The PDK used here is ASAP7 with modified .lib files: the timing, capacitance and power values were changed, while the .lef, .gds and wire RC files are unchanged. All results below are for the modified .lib, and differ from what the original PDK gives.

## src/rtl/controller_poller_if.sv

```systemverilog
// Bundle of the controller link and button-word signals shared by the poller and its user.
// The master side is the poller; the slave side drives start/ser_data and observes the rest.
interface controller_poller_if;
    logic        start;
    logic [1:0]  ser_data;
    logic        latch;
    logic        pulse;
    logic        busy;
    logic [15:0] buttons_p1;
    logic [15:0] buttons_p2;
    logic        valid;

    modport master (
        input  start,
        input  ser_data,
        output latch,
        output pulse,
        output busy,
        output buttons_p1,
        output buttons_p2,
        output valid
    );

    modport slave (
        output start,
        output ser_data,
        input  latch,
        input  pulse,
        input  busy,
        input  buttons_p1,
        input  buttons_p2,
        input  valid
    );
endinterface

```

## src/rtl/controller_poller.sv

```systemverilog
// Polls two SNES-style controllers: latch pulse, 16 serial clock periods, then publishes
// both button words (1 = pressed) with a one-cycle valid strobe.
module controller_poller #(
    parameter int CLK_DIV  = 300,
    parameter int POLL_GAP = 833000
) (
    input  logic                 clock,
    input  logic                 reset,
    controller_poller_if.master  pif
);

    typedef enum logic [1:0] {
        ST_IDLE,
        ST_LATCH,
        ST_SHIFT,
        ST_DONE
    } state_t;

    localparam int GAP_W = (POLL_GAP > 1) ? $clog2(POLL_GAP) : 1;
    localparam int PH_W  = $clog2(2 * CLK_DIV);

    localparam logic [GAP_W-1:0] GAP_LAST  = GAP_W'(POLL_GAP - 1);
    localparam logic [PH_W-1:0]  PH_LAST   = PH_W'(2 * CLK_DIV - 1);
    localparam logic [PH_W-1:0]  PH_SAMPLE = PH_W'(CLK_DIV - 1);
    localparam logic [PH_W-1:0]  PH_HIGH   = PH_W'(CLK_DIV);

    state_t           state_q, state_d;
    logic [GAP_W-1:0] gap_q, gap_d;
    logic [PH_W-1:0]  phase_q, phase_d;
    logic [3:0]       bit_q, bit_d;
    logic             latch_q, latch_d;
    logic             pulse_q, pulse_d;
    logic             valid_q, valid_d;
    logic             capture_en;
    logic             load_en;
    logic [1:0][15:0] buttons_w;

    always_ff @(posedge clock or posedge reset) begin
        if (reset) begin
            state_q <= ST_IDLE;
            gap_q   <= '0;
            phase_q <= '0;
            bit_q   <= '0;
            latch_q <= 1'b0;
            pulse_q <= 1'b1;
            valid_q <= 1'b0;
        end else begin
            state_q <= state_d;
            gap_q   <= gap_d;
            phase_q <= phase_d;
            bit_q   <= bit_d;
            latch_q <= latch_d;
            pulse_q <= pulse_d;
            valid_q <= valid_d;
        end
    end

    always_comb begin
        state_d    = state_q;
        gap_d      = gap_q;
        phase_d    = phase_q;
        bit_d      = bit_q;
        capture_en = 1'b0;
        load_en    = 1'b0;

        unique case (state_q)
            ST_IDLE: begin
                if (pif.start || (gap_q == GAP_LAST)) begin
                    state_d = ST_LATCH;
                    gap_d   = '0;
                    phase_d = '0;
                end else begin
                    gap_d = gap_q + 1'b1;
                end
            end
            ST_LATCH: begin
                if (phase_q == PH_LAST) begin
                    state_d = ST_SHIFT;
                    phase_d = '0;
                    bit_d   = '0;
                end else begin
                    phase_d = phase_q + 1'b1;
                end
            end
            ST_SHIFT: begin
                // Sample at the end of the low phase, just before the rising pulse edge
                // tells the controller to present its next bit.
                capture_en = (phase_q == PH_SAMPLE);
                if (phase_q == PH_LAST) begin
                    phase_d = '0;
                    if (bit_q == 4'd15) begin
                        state_d = ST_DONE;
                        load_en = 1'b1;
                    end else begin
                        bit_d = bit_q + 1'b1;
                    end
                end else begin
                    phase_d = phase_q + 1'b1;
                end
            end
            ST_DONE: begin
                state_d = ST_IDLE;
            end
            default: begin
                state_d = ST_IDLE;
            end
        endcase

        // Line outputs are registered from the next state so they align with state_q glitch-free.
        latch_d = (state_d == ST_LATCH);
        pulse_d = !((state_d == ST_SHIFT) && (phase_d < PH_HIGH));
        valid_d = (state_d == ST_DONE);
    end

    for (genvar gi = 0; gi < 2; gi++) begin : g_player
        logic        sync1_q, sync1_d;
        logic        sync2_q, sync2_d;
        logic [15:0] sr_q, sr_d;
        logic [15:0] btn_q, btn_d;

        always_comb begin
            sync1_d = pif.ser_data[gi];
            sync2_d = sync1_q;
            sr_d    = sr_q;
            if (capture_en) begin
                sr_d[bit_q] = ~sync2_q;
            end
            // Bit 15 was captured in an earlier cycle, so sr_q is complete on load.
            btn_d = load_en ? sr_q : btn_q;
        end

        always_ff @(posedge clock or posedge reset) begin
            if (reset) begin
                sync1_q <= 1'b0;
                sync2_q <= 1'b0;
                sr_q    <= '0;
                btn_q   <= '0;
            end else begin
                sync1_q <= sync1_d;
                sync2_q <= sync2_d;
                sr_q    <= sr_d;
                btn_q   <= btn_d;
            end
        end

        assign buttons_w[gi] = btn_q;
    end

    assign pif.latch      = latch_q;
    assign pif.pulse      = pulse_q;
    assign pif.valid      = valid_q;
    assign pif.busy       = (state_q != ST_IDLE);
    assign pif.buttons_p1 = buttons_w[0];
    assign pif.buttons_p2 = buttons_w[1];

endmodule

```

## src/flat_wrapper.sv

```systemverilog
// flat-port wrapper written by rule: the top's interface ports become plain ports
module controller_poller_flat 
#(
    parameter int CLK_DIV  = 300,
    parameter int POLL_GAP = 833000
)
  (clock, reset, pif_start, pif_ser_data, pif_latch, pif_pulse, pif_busy, pif_buttons_p1, pif_buttons_p2, pif_valid);
  controller_poller_if pif_i ();
  input  logic clock;
  input  logic reset;
  input wire logic [$bits(pif_i.start)-1:0] pif_start;
  input wire logic [$bits(pif_i.ser_data)-1:0] pif_ser_data;
  output wire logic [$bits(pif_i.latch)-1:0] pif_latch;
  output wire logic [$bits(pif_i.pulse)-1:0] pif_pulse;
  output wire logic [$bits(pif_i.busy)-1:0] pif_busy;
  output wire logic [$bits(pif_i.buttons_p1)-1:0] pif_buttons_p1;
  output wire logic [$bits(pif_i.buttons_p2)-1:0] pif_buttons_p2;
  output wire logic [$bits(pif_i.valid)-1:0] pif_valid;
  assign pif_i.start = pif_start;
  assign pif_i.ser_data = pif_ser_data;
  assign pif_latch = pif_i.latch;
  assign pif_pulse = pif_i.pulse;
  assign pif_busy = pif_i.busy;
  assign pif_buttons_p1 = pif_i.buttons_p1;
  assign pif_buttons_p2 = pif_i.buttons_p2;
  assign pif_valid = pif_i.valid;
  controller_poller #(.CLK_DIV(CLK_DIV), .POLL_GAP(POLL_GAP)) u_core (.clock(clock), .reset(reset), .pif(pif_i));
endmodule
```

## config.mk

```make
export PLATFORM = asap7
export DESIGN_NAME = controller_poller_flat
export DESIGN_NICKNAME = d
export VERILOG_FILES = /design/src/rtl/controller_poller_if.sv /design/src/rtl/controller_poller.sv /design/src/flat_wrapper.sv
export SDC_FILE = /design/constraint.sdc
export NUM_CORES = 1
export LEC_CHECK = 0
export ABC_AREA = 1
export BC_NLDM_LIB_FILES = /design/modified/asap7sc7p5t_AO_RVT_FF_nldm_211120.lib /design/modified/asap7sc7p5t_INVBUF_RVT_FF_nldm_220122.lib /design/modified/asap7sc7p5t_OA_RVT_FF_nldm_211120.lib /design/modified/asap7sc7p5t_SIMPLE_RVT_FF_nldm_211120.lib /design/modified/asap7sc7p5t_SEQ_RVT_FF_nldm_220123.lib
export BUFFER_PORTS_ARGS = -buffer_cell BUFx2_ASAP7_75t_R
export CORE_MARGIN = 1
export CORE_UTILIZATION = 55
export CORNER = BC
export CTS_CLUSTER_DIAMETER = 30
export DETAILED_ROUTE_END_ITERATION = 16
export PLACE_DENSITY_LB_ADDON = 0.12
export SYNTH_ARGS = -nofsm -noshare
export SYNTH_HDL_FRONTEND = slang
export SYNTH_SLANG_ARGS = --single-unit
```

## constraint.sdc

```tcl
# times in ps, capacitances in fF
create_clock -name clock -period 267 [get_ports clock]
set_clock_uncertainty 10 [all_clocks]
set_input_delay 40.05 -clock clock [delete_from_list [all_inputs] [get_ports clock]]
set_output_delay 40.05 -clock clock [all_outputs]
set_load 0.5 [all_outputs]
```

## asap7_excerpts/config.mk

```make
# Excerpt of asap7/config.mk
# The design's config.mk overrides what is set with ?=.
export DONT_USE_CELLS          = *x1p*_ASAP7* *xp*_ASAP7*
export DONT_USE_CELLS          += SDF* ICG*
export MIN_ROUTING_LAYER       ?= M2
export MIN_CLK_ROUTING_LAYER   ?= M4
export MAX_ROUTING_LAYER       ?= M7
```

## asap7_excerpts/tech.lef

```lef
# Excerpt of asap7/lef/asap7_tech_1x_201209.lef
LAYER M2
  TYPE ROUTING ;
  DIRECTION HORIZONTAL ;
  WIDTH 0.018 ;
  PITCH 0.045 0.036 ;
END M2
LAYER M3
  TYPE ROUTING ;
  DIRECTION VERTICAL ;
  PITCH 0.036 ;
  WIDTH 0.018 ;
END M3
LAYER M4
  TYPE ROUTING ;
  DIRECTION HORIZONTAL ;
  PITCH 0.048 ;
  WIDTH 0.024 ;
END M4
LAYER M5
  TYPE ROUTING ;
  DIRECTION VERTICAL ;
  PITCH 0.048 ;
  WIDTH 0.024 ;
END M5
LAYER M6
  TYPE ROUTING ;
  DIRECTION HORIZONTAL ;
  PITCH 0.064 ;
  WIDTH 0.032 ;
END M6
LAYER M7
  TYPE ROUTING ;
  DIRECTION VERTICAL ;
  PITCH 0.064 ;
  WIDTH 0.032 ;
  TYPE ROUTING ;
  DIRECTION VERTICAL ;
END M7
# Excerpt of asap7/lef/asap7sc7p5t_28_R_1x_220121a.lef
SITE asap7sc7p5t
  CLASS CORE ;
  SIZE 0.054 BY 0.270 ;
END asap7sc7p5t
```

## asap7_excerpts/setRC.tcl

```tcl
# Excerpt of asap7/setRC.tcl
# Resistance in kohm and capacitance in fF, per um of wire. Final timing uses extracted values instead.
set_layer_rc -layer M2 -resistance 4.62311E-02 -capacitance 1.84542E-01
set_layer_rc -layer M3 -resistance 3.63251E-02 -capacitance 1.53955E-01
set_layer_rc -layer M4 -resistance 2.03083E-02 -capacitance 1.89434E-01
set_layer_rc -layer M5 -resistance 1.93005E-02 -capacitance 1.71593E-01
set_layer_rc -layer M6 -resistance 1.18619E-02 -capacitance 1.76146E-01
set_layer_rc -layer M7 -resistance 1.25311E-02 -capacitance 1.47030E-01
set_wire_rc -signal -resistance 3.23151E-02 -capacitance 1.73323E-01
set_wire_rc -clock -resistance 5.13971E-02 -capacitance 1.44549E-01
```

## asap7_excerpts/modified/cells.lib

```liberty
/* Modified .lib (not the original ASAP7 values) */
/* Excerpt of the modified library that the flow read. It holds, for a selection of cell families,
   the type with the most total area after synthesis of run 1. It also covers part of the worst
   setup path after synthesis of run 1. Delay tables are given for some arcs of that path, cut to
   the rows and columns near its slews and loads. Where several tables fit an arc's edges, the
   slowest sets its delay; tables that set no delay on this path are left out. The other tables are
   samples, cut to their first index points. Units and nominal conditions, the same in each file,
   are given once. Everything else is left out. */
/* /design/modified/asap7sc7p5t_AO_RVT_FF_nldm_211120.lib (modified) */
library (asap7sc7p5t_AO_RVT_FF_nldm_211120) {
  delay_model : table_lookup;
  capacitive_load_unit (1,ff);
  leakage_power_unit : "1pW";
  time_unit : "1ps";
  voltage_unit : "1V";
  nom_voltage : 0.77;
  lu_table_template (delay_template_7x7_x1) {
    variable_1 : input_net_transition;
    variable_2 : total_output_net_capacitance;
  }
  cell (AO21x1_ASAP7_75t_R) {
    area : 0.08748;
    leakage_power () {
      value : 225.542;
    }
    pin (Y) {
      direction : output;
      function : "(A1 * A2) + (B)";
      timing () {
        related_pin : "A1";
        timing_sense : positive_unate;
        timing_type : combinational;
        cell_rise (delay_template_7x7_x1) {
          index_1 ("5, 10, 20");
          index_2 ("0.72, 1.44");
          values ( \
            "12.4286, 14.7214", \
            "13.3135, 15.6101", \
            "14.7787, 17.1173" \
          );
        }
      }
    }
    pin (A1) {
      direction : input;
      capacitance : 0.440206;
    }
    pin (A2) {
      direction : input;
      capacitance : 0.450263;
    }
    pin (B) {
      direction : input;
      capacitance : 0.450469;
    }
  }
}
/* /design/modified/asap7sc7p5t_INVBUF_RVT_FF_nldm_220122.lib (modified) */
library (asap7sc7p5t_INVBUF_RVT_FF_nldm_211120) {
  lu_table_template (delay_template_7x7_x1) {
    variable_1 : input_net_transition;
    variable_2 : total_output_net_capacitance;
  }
  power_lut_template (power_template_7x7_x1) {
    variable_1 : input_transition_time;
    variable_2 : total_output_net_capacitance;
  }
  cell (BUFx2_ASAP7_75t_R) {
    area : 0.0729;
    leakage_power () {
      value : 185.264;
    }
    pin (Y) {
      direction : output;
      function : "A";
    }
    pin (A) {
      direction : input;
      capacitance : 0.473174;
    }
  }
  cell (BUFx6f_ASAP7_75t_R) {
    area : 0.1458;
    pin (Y) {
      direction : output;
      function : "A";
      timing () {
        related_pin : "A";
        timing_sense : positive_unate;
        timing_type : combinational;
        cell_rise (delay_template_7x7_x1) {
          index_1 ("20, 40");
          index_2 ("2.88, 5.76");
          values ( \
            "12.691, 14.1101", \
            "15.5738, 17.0326" \
          );
        }
      }
    }
    pin (A) {
      direction : input;
      capacitance : 1.09319;
    }
  }
  cell (INVx1_ASAP7_75t_R) {
    area : 0.04374;
    leakage_power () {
      value : 79.5835;
    }
    pin (Y) {
      direction : output;
      function : "!A";
      internal_power () {
        related_pin : "A";
        rise_power (power_template_7x7_x1) {
          index_1 ("5, 10, 20");
          index_2 ("0.72, 1.44");
          values ( \
            "0.151431, 0.15596", \
            "0.145802, 0.148527", \
            "0.147768, 0.148833" \
          );
        }
      }
    }
    pin (A) {
      direction : input;
      capacitance : 0.540136;
    }
  }
  cell (INVx3_ASAP7_75t_R) {
    area : 0.0729;
    pin (Y) {
      direction : output;
      function : "!A";
      timing () {
        related_pin : "A";
        timing_sense : negative_unate;
        timing_type : combinational;
        cell_fall (delay_template_7x7_x1) {
          index_1 ("20, 40, 80");
          index_2 ("2.88, 5.76");
          values ( \
            "6.26014, 8.79274", \
            "7.88622, 11.2957", \
            "9.86184, 14.4272" \
          );
        }
      }
    }
    pin (A) {
      direction : input;
      capacitance : 1.54797;
    }
  }
}
/* /design/modified/asap7sc7p5t_OA_RVT_FF_nldm_211120.lib (modified) */
library (asap7sc7p5t_OA_RVT_FF_nldm_211120) {
  lu_table_template (delay_template_7x7_x1) {
    variable_1 : input_net_transition;
    variable_2 : total_output_net_capacitance;
  }
  cell (OA21x2_ASAP7_75t_R) {
    area : 0.10206;
    pin (Y) {
      direction : output;
      function : "(A1 * B) + (A2 * B)";
      timing () {
        related_pin : "B";
        timing_sense : positive_unate;
        timing_type : combinational;
        when : "(A1 * !A2)";
        cell_rise (delay_template_7x7_x1) {
          index_1 ("5, 10");
          index_2 ("1.44, 2.88, 5.76");
          values ( \
            "13.6253, 15.7681, 19.4462", \
            "14.3965, 16.5379, 20.2163" \
          );
        }
      }
    }
    pin (A1) {
      direction : input;
      capacitance : 0.618357;
    }
    pin (A2) {
      direction : input;
      capacitance : 0.64849;
    }
    pin (B) {
      direction : input;
      capacitance : 0.636321;
    }
  }
  cell (OAI21x1_ASAP7_75t_R) {
    area : 0.11664;
    leakage_power () {
      value : 268.314;
    }
    pin (Y) {
      direction : output;
      function : "(!A1 * !A2) + (!B)";
    }
    pin (A1) {
      direction : input;
      capacitance : 1.23921;
    }
    pin (A2) {
      direction : input;
      capacitance : 1.07892;
    }
    pin (B) {
      direction : input;
      capacitance : 1.37889;
    }
  }
}
/* /design/modified/asap7sc7p5t_SIMPLE_RVT_FF_nldm_211120.lib (modified) */
library (asap7sc7p5t_SIMPLE_RVT_FF_nldm_250407) {
  lu_table_template (delay_template_7x7) {
    variable_1 : input_net_transition;
    variable_2 : total_output_net_capacitance;
  }
  power_lut_template (power_template_7x7) {
    variable_1 : input_transition_time;
    variable_2 : total_output_net_capacitance;
  }
  cell (AND3x1_ASAP7_75t_R) {
    area : 0.08748;
    cell_leakage_power : 126.385;
    leakage_power () {
      value : 126.385;
    }
    pin (Y) {
      direction : output;
      function : "(A * B * C)";
      timing () {
        related_pin : "A";
        timing_sense : positive_unate;
        timing_type : combinational;
        cell_rise (delay_template_7x7) {
          index_1 ("10, 20, 40");
          index_2 ("0.72, 1.44");
          values ( \
            "22.6796, 26.0745", \
            "25.999, 29.4117", \
            "30.4703, 33.9172" \
          );
        }
      }
    }
    pin (A) {
      direction : input;
      capacitance : 0.601056;
    }
    pin (B) {
      direction : input;
      capacitance : 0.563451;
    }
    pin (C) {
      direction : input;
      capacitance : 0.593784;
    }
  }
  cell (NAND2x1_ASAP7_75t_R) {
    area : 0.08748;
    cell_leakage_power : 113.916;
    leakage_power () {
      value : 113.916;
    }
    pin (Y) {
      direction : output;
      function : "(!A) + (!B)";
      timing () {
        related_pin : "A";
        timing_sense : negative_unate;
        timing_type : combinational;
        cell_rise (delay_template_7x7) {
          index_1 ("5, 10");
          index_2 ("0.72, 1.44");
          values ( \
            "10.7794, 13.5625", \
            "13.0576, 15.8574" \
          );
        }
      }
    }
    pin (A) {
      direction : input;
      capacitance : 1.11135;
    }
    pin (B) {
      direction : input;
      capacitance : 1.11297;
    }
  }
  cell (NOR2x1_ASAP7_75t_R) {
    area : 0.08748;
    cell_leakage_power : 76.6077;
    leakage_power () {
      value : 76.6077;
    }
    pin (Y) {
      direction : output;
      function : "(!A * !B)";
      internal_power () {
        related_pin : "B";
        rise_power (power_template_7x7) {
          index_1 ("5, 10");
          index_2 ("0.72, 1.44, 2.88");
          values ( \
            "0.576949, 0.590283, 0.601006", \
            "0.562125, 0.573182, 0.587754" \
          );
        }
      }
    }
    pin (A) {
      direction : input;
      capacitance : 0.784397;
    }
    pin (B) {
      direction : input;
      capacitance : 0.795017;
    }
  }
  cell (NOR2x2_ASAP7_75t_R) {
    area : 0.1458;
    pin (Y) {
      direction : output;
      function : "(!A * !B)";
      timing () {
        related_pin : "B";
        timing_sense : negative_unate;
        timing_type : combinational;
        cell_rise (delay_template_7x7) {
          index_1 ("10, 20");
          index_2 ("2.88, 5.76");
          values ( \
            "8.62156, 12.0637", \
            "10.8343, 14.886" \
          );
        }
      }
    }
    pin (A) {
      direction : input;
      capacitance : 1.51798;
    }
    pin (B) {
      direction : input;
      capacitance : 1.60314;
    }
  }
  cell (OR2x2_ASAP7_75t_R) {
    area : 0.08748;
    cell_leakage_power : 208.258;
    leakage_power () {
      value : 208.258;
    }
    pin (Y) {
      direction : output;
      function : "(A) + (B)";
      timing () {
        related_pin : "A";
        timing_sense : positive_unate;
        timing_type : combinational;
        cell_rise (delay_template_7x7) {
          index_1 ("5, 10");
          index_2 ("1.44, 2.88");
          values ( \
            "11.427, 13.3112", \
            "12.6755, 14.5549" \
          );
        }
      }
    }
    pin (A) {
      direction : input;
      capacitance : 0.401883;
    }
    pin (B) {
      direction : input;
      capacitance : 0.400429;
    }
  }
  cell (TIEHIx1_ASAP7_75t_R) {
    area : 0.04374;
    cell_leakage_power : 1.16754;
    leakage_power () {
      value : 1.16754;
    }
    pin (H) {
      direction : output;
      function : "1";
    }
  }
  cell (XOR2x2_ASAP7_75t_R) {
    area : 0.16038;
    cell_leakage_power : 217.654;
    leakage_power () {
      value : 217.654;
    }
    pin (Y) {
      direction : output;
      function : "(A * !B) + (!A * B)";
      timing () {
        related_pin : "A";
        timing_sense : non_unate;
        timing_type : combinational;
        cell_rise (delay_template_7x7) {
          index_1 ("5, 10");
          index_2 ("1.44, 2.88, 5.76");
          values ( \
            "18.3073, 20.3562, 23.8441", \
            "19.4702, 21.5224, 25.0095" \
          );
        }
      }
    }
    pin (A) {
      direction : input;
      capacitance : 0.707036;
    }
    pin (B) {
      direction : input;
      capacitance : 0.768035;
    }
  }
}
/* /design/modified/asap7sc7p5t_SEQ_RVT_FF_nldm_220123.lib (modified) */
library (asap7sc7p5t_SEQ_RVT_FF_nldm_220123) {
  lu_table_template (delay_template_7x7) {
    variable_1 : input_net_transition;
    variable_2 : total_output_net_capacitance;
  }
  power_lut_template (passive_power_template_7x1) {
    variable_1 : input_transition_time;
  }
  cell (DFFASRHQNx1_ASAP7_75t_R) {
    area : 0.37908;
    leakage_power () {
      value : 333.674;
    }
    pin (QN) {
      direction : output;
      function : "IQN";
      timing () {
        related_pin : "CLK";
        timing_sense : non_unate;
        timing_type : rising_edge;
        cell_rise (delay_template_7x7) {
          index_1 ("5, 10");
          index_2 ("2.88, 5.76");
          values ( \
            "48.1576, 58.2227", \
            "49.7467, 59.8098" \
          );
        }
      }
    }
    pin (CLK) {
      direction : input;
      capacitance : 0.523278;
      internal_power () {
        when : "(!D * !RESETN * !SETN * !QN)";
        rise_power (passive_power_template_7x1) {
          index_1 ("5, 10");
          values ( \
            "0.44823, 0.441744" \
          );
        }
      }
    }
    pin (D) {
      direction : input;
      capacitance : 0.648366;
    }
    pin (RESETN) {
      direction : input;
      capacitance : 0.835025;
    }
    pin (SETN) {
      direction : input;
      capacitance : 1.21104;
    }
    ff (IQN,IQNN) {
      clear : "!SETN";
      clocked_on : "CLK";
      next_state : "!D";
      preset : "!RESETN";
    }
  }
}
```

The following results are with the modified .lib, not the original.
# Cells and area after synthesis of run 1, for the excerpt's cell types
[synth_cell_usage] cell_type="DFFASRHQNx1" n=107 area_um2=40.562
[synth_cell_usage] cell_type="NOR2x1" n=92 area_um2=8.048
[synth_cell_usage] cell_type="INVx1" n=150 area_um2=6.561
[synth_cell_usage] cell_type="AO21x1" n=54 area_um2=4.724
[synth_cell_usage] cell_type="OAI21x1" n=39 area_um2=4.549
[synth_cell_usage] cell_type="NOR2x2" n=11 area_um2=1.604
[synth_cell_usage] cell_type="OA21x2" n=14 area_um2=1.429
[synth_cell_usage] cell_type="BUFx2" n=18 area_um2=1.312
[synth_cell_usage] cell_type="NAND2x1" n=14 area_um2=1.225
[synth_cell_usage] cell_type="XOR2x2" n=5 area_um2=0.802
[synth_cell_usage] cell_type="BUFx6f" n=5 area_um2=0.729
[synth_cell_usage] cell_type="AND3x1" n=8 area_um2=0.700
[synth_cell_usage] cell_type="OR2x2" n=7 area_um2=0.612
[synth_cell_usage] cell_type="INVx3" n=2 area_um2=0.146
[synth_cell_usage] cell_type="TIEHIx1" n=1 area_um2=0.044
[synth_cell_usage] cell_type="types not in the excerpt (22)" n=89 area_um2=10.891
[synth_cell_usage] cell_type="all cells" n=616 area_um2=83.937

# Slew, load and delay along the worst setup path after synthesis of run 1
# No wires, ideal clock.
[synth_path_start] path_kind="register to register" launch_clk_at_ps=0.0
[synth_path_arcs] cell_type="DFFASRHQNx1" pins="CLK to QN" edges="rise to rise" in_slew_ps=0.0 fanout=4 load_cap_fF=3.55 cell_delay_ps=48.9
[synth_path_arcs] cell_type="INVx3" pins="A to Y" edges="rise to fall" in_slew_ps=32.5 fanout=3 load_cap_fF=4.08 cell_delay_ps=8.6
[synth_path_arcs] cell_type="NOR2x2" pins="B to Y" edges="fall to rise" in_slew_ps=10.6 fanout=7 load_cap_fF=4.10 cell_delay_ps=10.2
[synth_path_arcs] cell_type="AND3x1" pins="A to Y" edges="rise to rise" in_slew_ps=17.2 fanout=2 load_cap_fF=1.17 cell_delay_ps=27.2
[synth_path_arcs] cell_type="AND4x2" pins="D to Y" edges="rise to rise" in_slew_ps=15.6 fanout=3 load_cap_fF=3.32 cell_delay_ps=41.4
[synth_path_arcs] cell_type="BUFx6f" pins="A to Y" edges="rise to rise" in_slew_ps=23.4 fanout=10 load_cap_fF=5.74 cell_delay_ps=14.6
[synth_path_arcs] cell_type="AO21x1" pins="A1 to Y" edges="rise to rise" in_slew_ps=7.9 fanout=1 load_cap_fF=0.64 cell_delay_ps=12.7
[synth_path_arcs] cell_type="OA21x2" pins="B to Y" edges="rise to rise" in_slew_ps=7.8 fanout=1 load_cap_fF=0.65 cell_delay_ps=12.9
[synth_path_end] arrival_ps=176.4 t_required_ps=241.8 path_slack_ps=65.4

The following results are with the modified .lib, not the original.
==> results of run 1 <==
-- final cells by class --
class | instances | area (sq um) | share of cell area (%)
clock inverters | 5 | 0.598 | 0.631
inverters | 163 | 7.36 | 7.78
clock buffers | 10 | 1.24 | 1.31
multi-input cells | 319 | 33.6 | 35.5
well taps | 90 | 2.62 | 2.77
flip-flops and latches | 107 | 40.6 | 42.8
tie cells | 107 | 4.68 | 4.94
repair buffers | 52 | 3.99 | 4.22
-- metal layers --
layer | wire, um | global-route usage, %
M3 | 696 | 17.3
M6 | 0 | 0
M5 | 36 | 2.94
M2 | 501 | 18.5
M7 | 0 | 0
M4 | 78 | 1.66
-- cell usage in the layout, fill, tap and decap left out, drive strengths merged, types with 8 or more instances in the layout --
| cell type | count |
|---|---|
| NOR3 | 12 |
| INV | 167 |
| OAI21 | 39 |
| NOR2 | 103 |
| DFFASRHQN | 107 |
| OA21 | 14 |
| AOI21 | 24 |
| TIEHI | 107 |
| AO21 | 54 |
| BUF | 62 |
| AND3 | 8 |
| NAND2 | 14 |
-- synthesized netlist by cell type (5+ instances only) --
cell         number  area [sq um]
BUFx6f            5         0.729
NOR3x1            8          1.28
INVx2            11         0.642
AND2x2            5         0.437
OAI22x1           5         0.729
OR2x2             7         0.612
NOR2x1           92          8.05
AOI21x1          24          2.80
OA21x2           14          1.43
XOR2x2            5         0.802
NOR2x2           11          1.60
OAI21x1          39          4.55
AO21x1           54          4.72
INVx1           150          6.56
AO32x1            7         0.816
AND3x1            8         0.700
DFFASRHQNx1     107          40.6
NAND2x1          14          1.22
BUFx2            18          1.31
-- flip-flops by register name, indices dropped and copies added (netlist names) --
register	flops
u_core.phase_q	10
u_core.pif.latch	1
u_core.pif.buttons_p2	16
u_core.gap_q	20
u_core.pif.valid	1
u_core.pif.buttons_p1	16
u_core.g_player.sync2_q	2
u_core.g_player.sync1_q	2
u_core.state_q	2
u_core.bit_q	4
u_core.g_player.sr_q	32
u_core.pif.pulse	1
-- worst max-delay path: cells and delay by family, from the launching register on --
| kind | cells | cell delay, ps |
|---|---|---|
| AND/OR/NAND/NOR | 2 | 100 |
| flip-flops | 1 | 66 |
| AO/OA/AOI/OAI | 2 | 31 |
-- per-stage QoR --
step	util, %	hold WS (ps)
2_1_floorplan	-	19.7
3_3_place_gp	61.8	20.2
3_5_place_dp	61.8	21.1
4_1_cts	63.2	1.87
5_1_grt	63.3	1.12
6_report	63.3	4.03
-- path summary, 6_finish.rpt --
kind,from,endpoint,slack (ps),depth (start not counted)
setup / recovery,u_core.phase_q[6]$_DFF_PP0_,u_core.g_player[0].sr_q[13]$_DFFE_PP0P_,42,4
hold / removal,pif_ser_data[0],u_core.g_player[0].sync1_q$_DFF_PP0_,4,3
setup reg to reg,u_core.phase_q[6]$_DFF_PP0_,u_core.g_player[0].sr_q[13]$_DFFE_PP0P_,42,4
hold reg to reg,u_core.g_player[1].sync1_q$_DFF_PP0_,u_core.g_player[1].sync2_q$_DFF_PP0_,20,1
max in group asynchronous,reset,u_core.g_player[1].sr_q[15]$_DFFE_PP0P_,168,4
min in group asynchronous,reset,u_core.pif.buttons_p1[14]$_DFFE_PP0P_,6,3
-- cells by family (layout without fill, tap and decap cells) --
logic type      Yosys count  after routing
buf+inv                 189            230
simple gates            163            163
compound gates          149            149
flops                   107            107
xor+xnor                  7              7
other cells               1            107
-- power by group through the flow --
stage	Combinational, uW	Clock (uW)	Sequential (uW)
2_1_floorplan	365	0	684
3_3_place_gp	342	0	711
3_5_place_dp	348	0	713
4_1_cts	350	316	696
5_1_grt	371	334	701
6_report	350	312	696
==> impl_results.md, run 1 <==
* Status: completed
* Global Route Usage Sum at roughly 8.3%
* GRT overflow at 0
* TNS Setup at 0 ps
* # placed instances at 832
* PnR worst setup slack at between 40 and 50 ps
* TritonCTS Buffers at 9
* Largest net degree at the start of global routing at 37
* Postcts setup bufs at 0
* Port bufs at 40
* Worst Max-Slew Pin Slew at roughly 100 ps
* Peak per-stage delay on the critical path at roughly 66 ps
* Clock share of power at 23.0%
* Root Buffer: BUFx4
* Psw at between 400 and 500 uW
* Crit path kind: register to register
* CTS max path bufs at 2
* Complex-gate fraction of the synthesized area at a little under a fifth
* DP HPWL at about 1000 um
* Cell row count at 45
* Setup Slack @ Placement at approximately 50 ps
* Hold/Removal Path Class: input port to register
* Simple-Gate Fraction of Synth Area at about a fifth
* Final hold violations at 0
* MaxCap Viol Count at 0
* Top Ports at 41
* Cells after synthesis at 616
* Final layout net count at ~760
* YS warnings at 1
* XOR/XNOR share of the synthesized area at between 1 and 1.5%
* Unique masters post-synth at 37
* Clock Latency Late Sink at between 40 and 50 ps
* Number of diodes at 0
* Vias at slightly above 5000
* Core ar. at around 150 sq um
* Crit share post-route at around 84%
* CTS tree: built
* Worst Path Arrival at between 200 and 250 ps
* Startpoint class of the critical path: register
* CP endpoint kind: register
* PostCTS Resize Cnt at 0
* Post-route cell area at between 90 and 100 sq um
* Fmax at ~4500 MHz
* Sequential share of power at between 50% and 60%
* Global-route wire length before repair at between 2000 and 2500 um
* Most used flip-flop cell after synthesis: DFFASRHQNx1
* PwrDens at between 10000 and 15000 nW/um^2
* Largest family of logic cells by synthesized area: simple AND/OR/NAND/NOR gates
* Total chip power at between 1000 and 1500 uW
* Syn_area_per_cell at 0.136 sq um
* Tmin final at about 220 ps
* Fraction of layout cells with a size suffix above 1 at between 10% and 20%
* Switching Share at about 34%
* Worst EP required at 284 ps
* Fill cells at 829
* First-pass DRT Iterations at 4
* Die ar. at slightly above 200 sq um
* Wire per inst at between 1.5 and 2 um
* Cell internal pwr at 895 uW
* # hold bufs at CTS at 5
* Die width at between 10 and 15 um
* Initial core utilization at between 50 and 60%
* Drt first-iter violations at roughly 140
* TritonCTS Sinks at around 110
* Final setup vio count at 0
* Critical path's slowest cell: DFFASRHQNx1
* Max Slew Vio Count at 0
* Register area share after synthesis at 48.3%
* Adder-cell share of the synthesized area at 0%
* Vias in the first global route at 4882
* RePlAce Congestion at 0.554
* DRC at 0
* Worst rel slew slack at 67.4%
* RSZ-0062 raised after global routing: no
* Seq cells post-synth at 107
* DRT Wirelength at around 1300 um
* Post-Layout Cell Count at between 800 and 900
* Worst-path clk slew at 19 ps
* Lkg Pwr at just over 0.09 uW
* Gate power share at 25.8%
* Vias per Instance at around 6.1
* Area after DPL at approximately 92 sq um
* CP max FO at 12
* Asr flop ratio synth at 100%
* Worst vdd rail ir drop at 4560 uV
* Routed Antenna Nets at 0
* Synth Cell Area at roughly 84 sq um
* Area Overhead vs Synth at 12.8%
* Sequence of cells on the critical path: AND4x1, AND4x2, AO21x1, OA21x2
* CTS HTree Levels at 3
* Die Height at 14.4 um
No activity file was read; power rests on OpenSTA's default activity.
==> run 2, diff against run 1 <==
- CORE_UTILIZATION: 55 -> 57
- clock period: 267 -> 220 ps (I/O delays scaled with it)
The following results are with the modified .lib, not the original.
==> impl_results.md, run 2 (synthesis gave the netlist of run 1 again) <==
* Area Overhead vs Synth at 15.0%
* Fill cells at about 790
* Crit path kind: register to register
* Cell family with most CP delay: simple AND/OR/NAND/NOR gates
* Number of diodes at 0
* Die ar. at 200 sq um
* Post-route M2 wirelength at approximately 500 um
* Area occupied by registers at 40.6 sq um
* Peak per-stage delay on the critical path at approximately 63 ps
* Crit-path most repeated cell: NOR2x1
* Clock Latency Late Sink at 41 ps
* Cell row count at 44
* TritonCTS Buffers at 9
* Psw at a little under 600 uW
* Vias at 5221
* Final hold violations at 0
* CTS max path bufs at 2
* CTS tree: built
* Clock share of power at a little under a quarter
* Worst-path clk slew at slightly below 20 ps
* Hold/Removal Path Class: input port to async pin
* Routed wire length on M4 at 80 um
* Crit share post-route at between 90 and 100%
* Final core utilization at between 60% and 70%
* PostCTS Resize Cnt at 0
* Root Buffer: BUFx4
* Fraction of layout cells with a size suffix above 1 at a little under 20%
* TNS Setup at 0 ps
* Total chip power at 1690 uW
* MaxCap Viol Count at 0
* DRT Wirelength at about 1300 um
* Core ar. at 144 sq um
* Area after DPL at about 94 sq um
* DP HPWL at 989 um
* CP endpoint kind: register
* Biggest regs: u_core.g_player.sr_q: 32 flops, u_core.gap_q: 20 flops
* Die width at 14.1 um
* Most frequent cells in the layout: 149 x INVx1, 107 x DFFASRHQNx1, 107 x TIEHIx1
* Routed Antenna Nets at 0
* Lkg Pwr at 0.0983 uW
* Most flop-heavy register: u_core.g_player.sr_q
* GRT overflow at 0
* CP bufs+invs at 3
* Switching Share at between 30% and 40%
* Die Height at 14.1 um
* M3 WL at ~690 um
* DRC at 0
* Wire per inst at ~1.5 um
* DR top layer: M5
* Worst Max-Slew Pin Slew at between 100 and 150 ps
* Status: completed
* Most common cell after layout, fill and taps aside: INVx1
* CP max FO at 36
* RePlAce Congestion at 0.566
* Global Route Usage Sum at 8.60%
* Gate power share at about 28%
* Worst vdd rail ir drop at 6790 uV
* Global-route wire length before repair at between 2000 and 2500 um
* Fmax at 4710 MHz
* Post-route cell area at between 90 and 100 sq um
* Tmin final at approximately 210 ps
* Cell internal pwr at between 1000 and 1500 uW
* Sequential share of power at 48.8%
* RSZ-0062 raised after global routing: no
* Vias per Instance at ~6.0
* Worst EP required at 237 ps
* CTS HTree Levels at 3
* Vias in the first global route at roughly 5000
* Final layout net count at 782
* First-pass DRT Iterations at 4
* Critical path's slowest cell: DFFASRHQNx1
* Area of the multi-input gates at approximately 34 sq um
* Sequence of cells on the critical path: NOR2x1, INVx1, NOR3x1, INVx2, NOR3x2, AND2x4, BUFx6f, NOR2x1, AO21x1
* Drt first-iter violations at between 100 and 150
* Largest net degree at the start of global routing at 37
* Number of flip-flops in the largest register at 32
* Final setup vio count at 0
* Worst rel slew slack at between 60 and 70%
* Port bufs at 40
* Startpoint class of the critical path: register
* Max Slew Vio Count at 0
* PwrDens at between 15000 and 20000 nW/um^2
* Worst Path Arrival at between 200 and 250 ps
* Initial core utilization at approximately 58%
* TritonCTS Sinks at between 100 and 150
* Top Ports at ~40
==> run 2: changes by cell type in the layout (fill, tap and decap cells not counted), moves of 2 or more <==
cell | before | now
INVx5 | 1 | 3
BUFx6f | 2 | 6
BUFx2 | 46 | 48
BUFx3 | 4 | 16
==> run 2: path summary, 6_finish.rpt <==
kind                       depth (start not counted)                                    end                                 start  slack (ps)
setup reg to reg                                   9  u_core.pif.buttons_p2[11]$_DFFE_PP0P_           u_core.phase_q[4]$_DFF_PP0_           8
hold / removal                                     3   u_core.g_player[0].sync2_q$_DFF_PP0_                                 reset           2
hold reg to reg                                    1   u_core.g_player[0].sync2_q$_DFF_PP0_  u_core.g_player[0].sync1_q$_DFF_PP0_          20
min in group clock                                 4   u_core.g_player[1].sync1_q$_DFF_PP0_                       pif_ser_data[1]           6
max in group asynchronous                          4   u_core.pif.buttons_p1[4]$_DFFE_PP0P_                                 reset         137
setup / recovery                                   9  u_core.pif.buttons_p2[11]$_DFFE_PP0P_           u_core.phase_q[4]$_DFF_PP0_           8
==> run 2: timing repair <==
action / in CTS / in global routing
setup buffers: 0 / 1
hold buffers: 8 / 0
endpoints found under the hold margin: 21 / 0
setup endpoints to repair: 0 / 6
==> run 2: through the flow <==
step	setup slack (ps)	instances	hold WS, ps
6_report	7.73	869	1.63
5_1_grt	1.31	869	2.97
4_1_cts	5.56	868	3.73
3_5_place_dp	10.0	845	20.6
3_3_place_gp	14.8	845	20.3
2_1_floorplan	18.4	722	12.6
==> run 2: power by group through the flow <==
stage                     Clock, uW  Sequential (uW)  Combinational [uW]
after floorplan                   0              830                 443
after global placement            0              843                 459
after detailed placement          0              845                 467
after CTS                       399              826                 471
after global routing            420              831                 496
final                           395              825                 470
==> run 2: tightest hold or removal path, stage by stage <==
cell,delay (ps)
BUFx2,8
BUFx2,10
INVx2,31
==> run 2: layout make-up <==
cell class                 count  share of cell area, %
sequential                   107                   42.0
multi-input combinational    319                   34.8
inverter                     163                   7.63
timing repair buffer          70                   5.98
tie                          107                   4.85
tap                           88                   2.66
clock buffer                  10                   1.28
clock inverter                 5                  0.755
==> run 2: metal layers <==
| layer | global-route usage, % | up-vias |
|---|---|---|
| M7 | 0 | - |
| M6 | 0 | 0 |
| M5 | 2.64 | 0 |
| M4 | 1.64 | 32 |
| M3 | 18.3 | 204 |
| M2 | 19.4 | 2895 |
| M1 | - | 2090 |
==> run 3, diff against run 2 <==
- CORE_MARGIN: 1 -> 1.2
The following results are with the modified .lib, not the original.
==> impl_results.md, run 3 (synthesis gave the netlist of run 1 again) <==
* Status: completed
* CP max FO at 36
* CTS tree: built
* Worst EP required at 237 ps
* Switching Share at between 30% and 40%
* Most flop-heavy register: u_core.g_player.sr_q
* Global Route Usage Sum at 8.00%
* Most common cell after layout, fill and taps aside: INVx1
* DRC at 0
* First-pass DRT Iterations at 4
* Post-Layout Cell Count at 871
* Port bufs at 40
* Sequential share of power at between 40% and 50%
* Worst rel slew slack at 77.0%
* Worst Max-Slew Pin Slew at about 74 ps
* Global-route wire length before repair at between 2000 and 2500 um
* Hold/Removal Path Class: input port to register
* Biggest regs: u_core.g_player.sr_q: 32 flops, u_core.gap_q: 20 flops
* MaxCap Viol Count at 0
* Die ar. at 211 sq um
* Clock share of power at 22.5%
* Crit path kind: register to register
* Vias at 5273
* Die Height at approximately 15 um
* TNS Setup at 0 ps
* Vias per Instance at roughly 6
* Tmin final at between 200 and 250 ps
* Sequence of cells on the critical path: NOR2x1, INVx1, NOR3x1, INVx2, NOR3x2, AND2x4, BUFx6f, NOR2x1, AO21x1
* Worst Path Arrival at 227 ps
* Final core utilization at between 60% and 70%
* CTS max path bufs at 2
* Startpoint class of the critical path: register
* Worst vdd rail ir drop at between 6000 and 7000 uV
* Fill cells at just under 800
* Crit-path most repeated cell: NOR2x1
* Area Overhead vs Synth at 14.9%
* RSZ-0062 raised after global routing: no
* RePlAce Congestion at 0.567
* Final setup vio count at 0
* TritonCTS Buffers at 9
* Number of diodes at 0
* Routed Antenna Nets at 0
* Root Buffer: BUFx4
* Critical path's slowest cell: DFFASRHQNx1
* Psw at about 560 uW
* Worst-path clk slew at 18 ps
* DP HPWL at between 1000 and 1500 um
* Cell row count at 44
* Fmax at approximately 4800 MHz
* Gate power share at around 28%
* Final layout net count at 784
* Setup Slack @ Placement at between 10 and 15 ps
* Initial core utilization at slightly below 60%
* CTS HTree Levels at 3
* # placed instances at ~850
* Crit share post-route at 95.4%
* Top Ports at 41
* Most frequent cells in the layout: 150 x INVx1, 107 x DFFASRHQNx1, 107 x TIEHIx1
* Peak per-stage delay on the critical path at 61 ps
* Fraction of layout cells with a size suffix above 1 at between 10% and 20%
* Final hold violations at 0
* Number of flip-flops in the largest register at 32
* Max Slew Vio Count at 0
* Hold WS at 7.42 ps
* Core ar. at 143 sq um
* TritonCTS Sinks at about 110
* PnR worst setup slack at between 10 and 15 ps
* PwrDens at around 17000 nW/um^2
* Wire per inst at approximately 1.5 um
* Largest net degree at the start of global routing at 40
* Clock Latency Late Sink at about 40 ps
* GRT overflow at 0
* CP endpoint kind: register
* Cell internal pwr at about 1100 uW
* PostCTS Resize Cnt at 0
* Drt first-iter violations at 82
* Vias in the first global route at 4956
* Lkg Pwr at about 0.098 uW
* Die width at about 15 um
* DRT Wirelength at between 1000 and 1500 um
[run 3: cell count changes in the layout (fill, tap and decap cells not counted)]
| cell | before | now |
|---|---|---|
| BUFx3 | 16 | 20 |
| BUFx6f | 6 | 3 |
| INVx2 | 12 | 14 |
| INVx5 | 3 | 1 |
| BUFx2 | 48 | 49 |
| INVx1 | 149 | 150 |
| INVx3 | 3 | 2 |
[run 3: layout make-up]
type                       count  area (sq um)  share of cell area, %
sequential                   107          40.6                   42.1
multi-input combinational    319          33.6                   34.9
tap                           88          2.57                   2.66
clock inverter                 5         0.612                  0.635
timing repair buffer          72          5.76                   5.97
inverter                     163          7.36                   7.64
clock buffer                  10          1.24                   1.29
tie                          107          4.68                   4.85
[run 3: worst max-delay path, delay by kind of cell, from the launching register on]
kind	cells	cell delay [ps]
buf+inv	3	26
flops	1	61
simple gates	5	70
compound gates	1	13
[run 3: metrics by stage]
step           power, uW  instance area (sq um)
2_1_floorplan       1270                   88.6
3_3_place_gp        1300                   93.7
3_5_place_dp        1310                   93.7
4_1_cts             1680                   96.2
5_1_grt             1740                   96.4
6_report            1680                   96.4
[run 3: final timing paths]
check	start	end	slack, ps	cells past startpoint
setup / recovery	u_core.phase_q[4]$_DFF_PP0_	u_core.pif.buttons_p2[7]$_DFFE_PP0P_	10	9
hold / removal	pif_ser_data[1]	u_core.g_player[1].sync1_q$_DFF_PP0_	7	4
setup reg to reg	u_core.phase_q[4]$_DFF_PP0_	u_core.pif.buttons_p2[7]$_DFFE_PP0P_	10	9
hold reg to reg	u_core.g_player[0].sync1_q$_DFF_PP0_	u_core.g_player[0].sync2_q$_DFF_PP0_	21	1
max in group asynchronous	reset	u_core.phase_q[4]$_DFF_PP0_	139	5
min in group asynchronous	reset	u_core.g_player[1].sr_q[2]$_DFFE_PP0P_	9	4
[run 3: timing repair]
item | 4_1_cts | 5_1_grt
endpoints found under the setup margin | 0 | 4
hold endpoints to repair | 23 | 0
setup buffers | 0 | 2
hold buffers | 9 | 0
[run 3: power groups by stage]
| stage | combinational, uW | clock [uW] | sequential, uW |
|---|---|---|---|
| after floorplan | 443 | 0 | 830 |
| after global placement | 464 | 0 | 841 |
| after detailed placement | 468 | 0 | 843 |
| after CTS | 473 | 383 | 824 |
| after global routing | 507 | 402 | 826 |
| final | 478 | 377 | 822 |
[run 3: per-layer routing]
layer | wire length (um) | global-route usage (%)
M2 | 480 | 17.6
M5 | 36 | 2.54
M3 | 690 | 17.1
M6 | 0 | 0
M7 | 0 | 0
M4 | 87 | 1.68
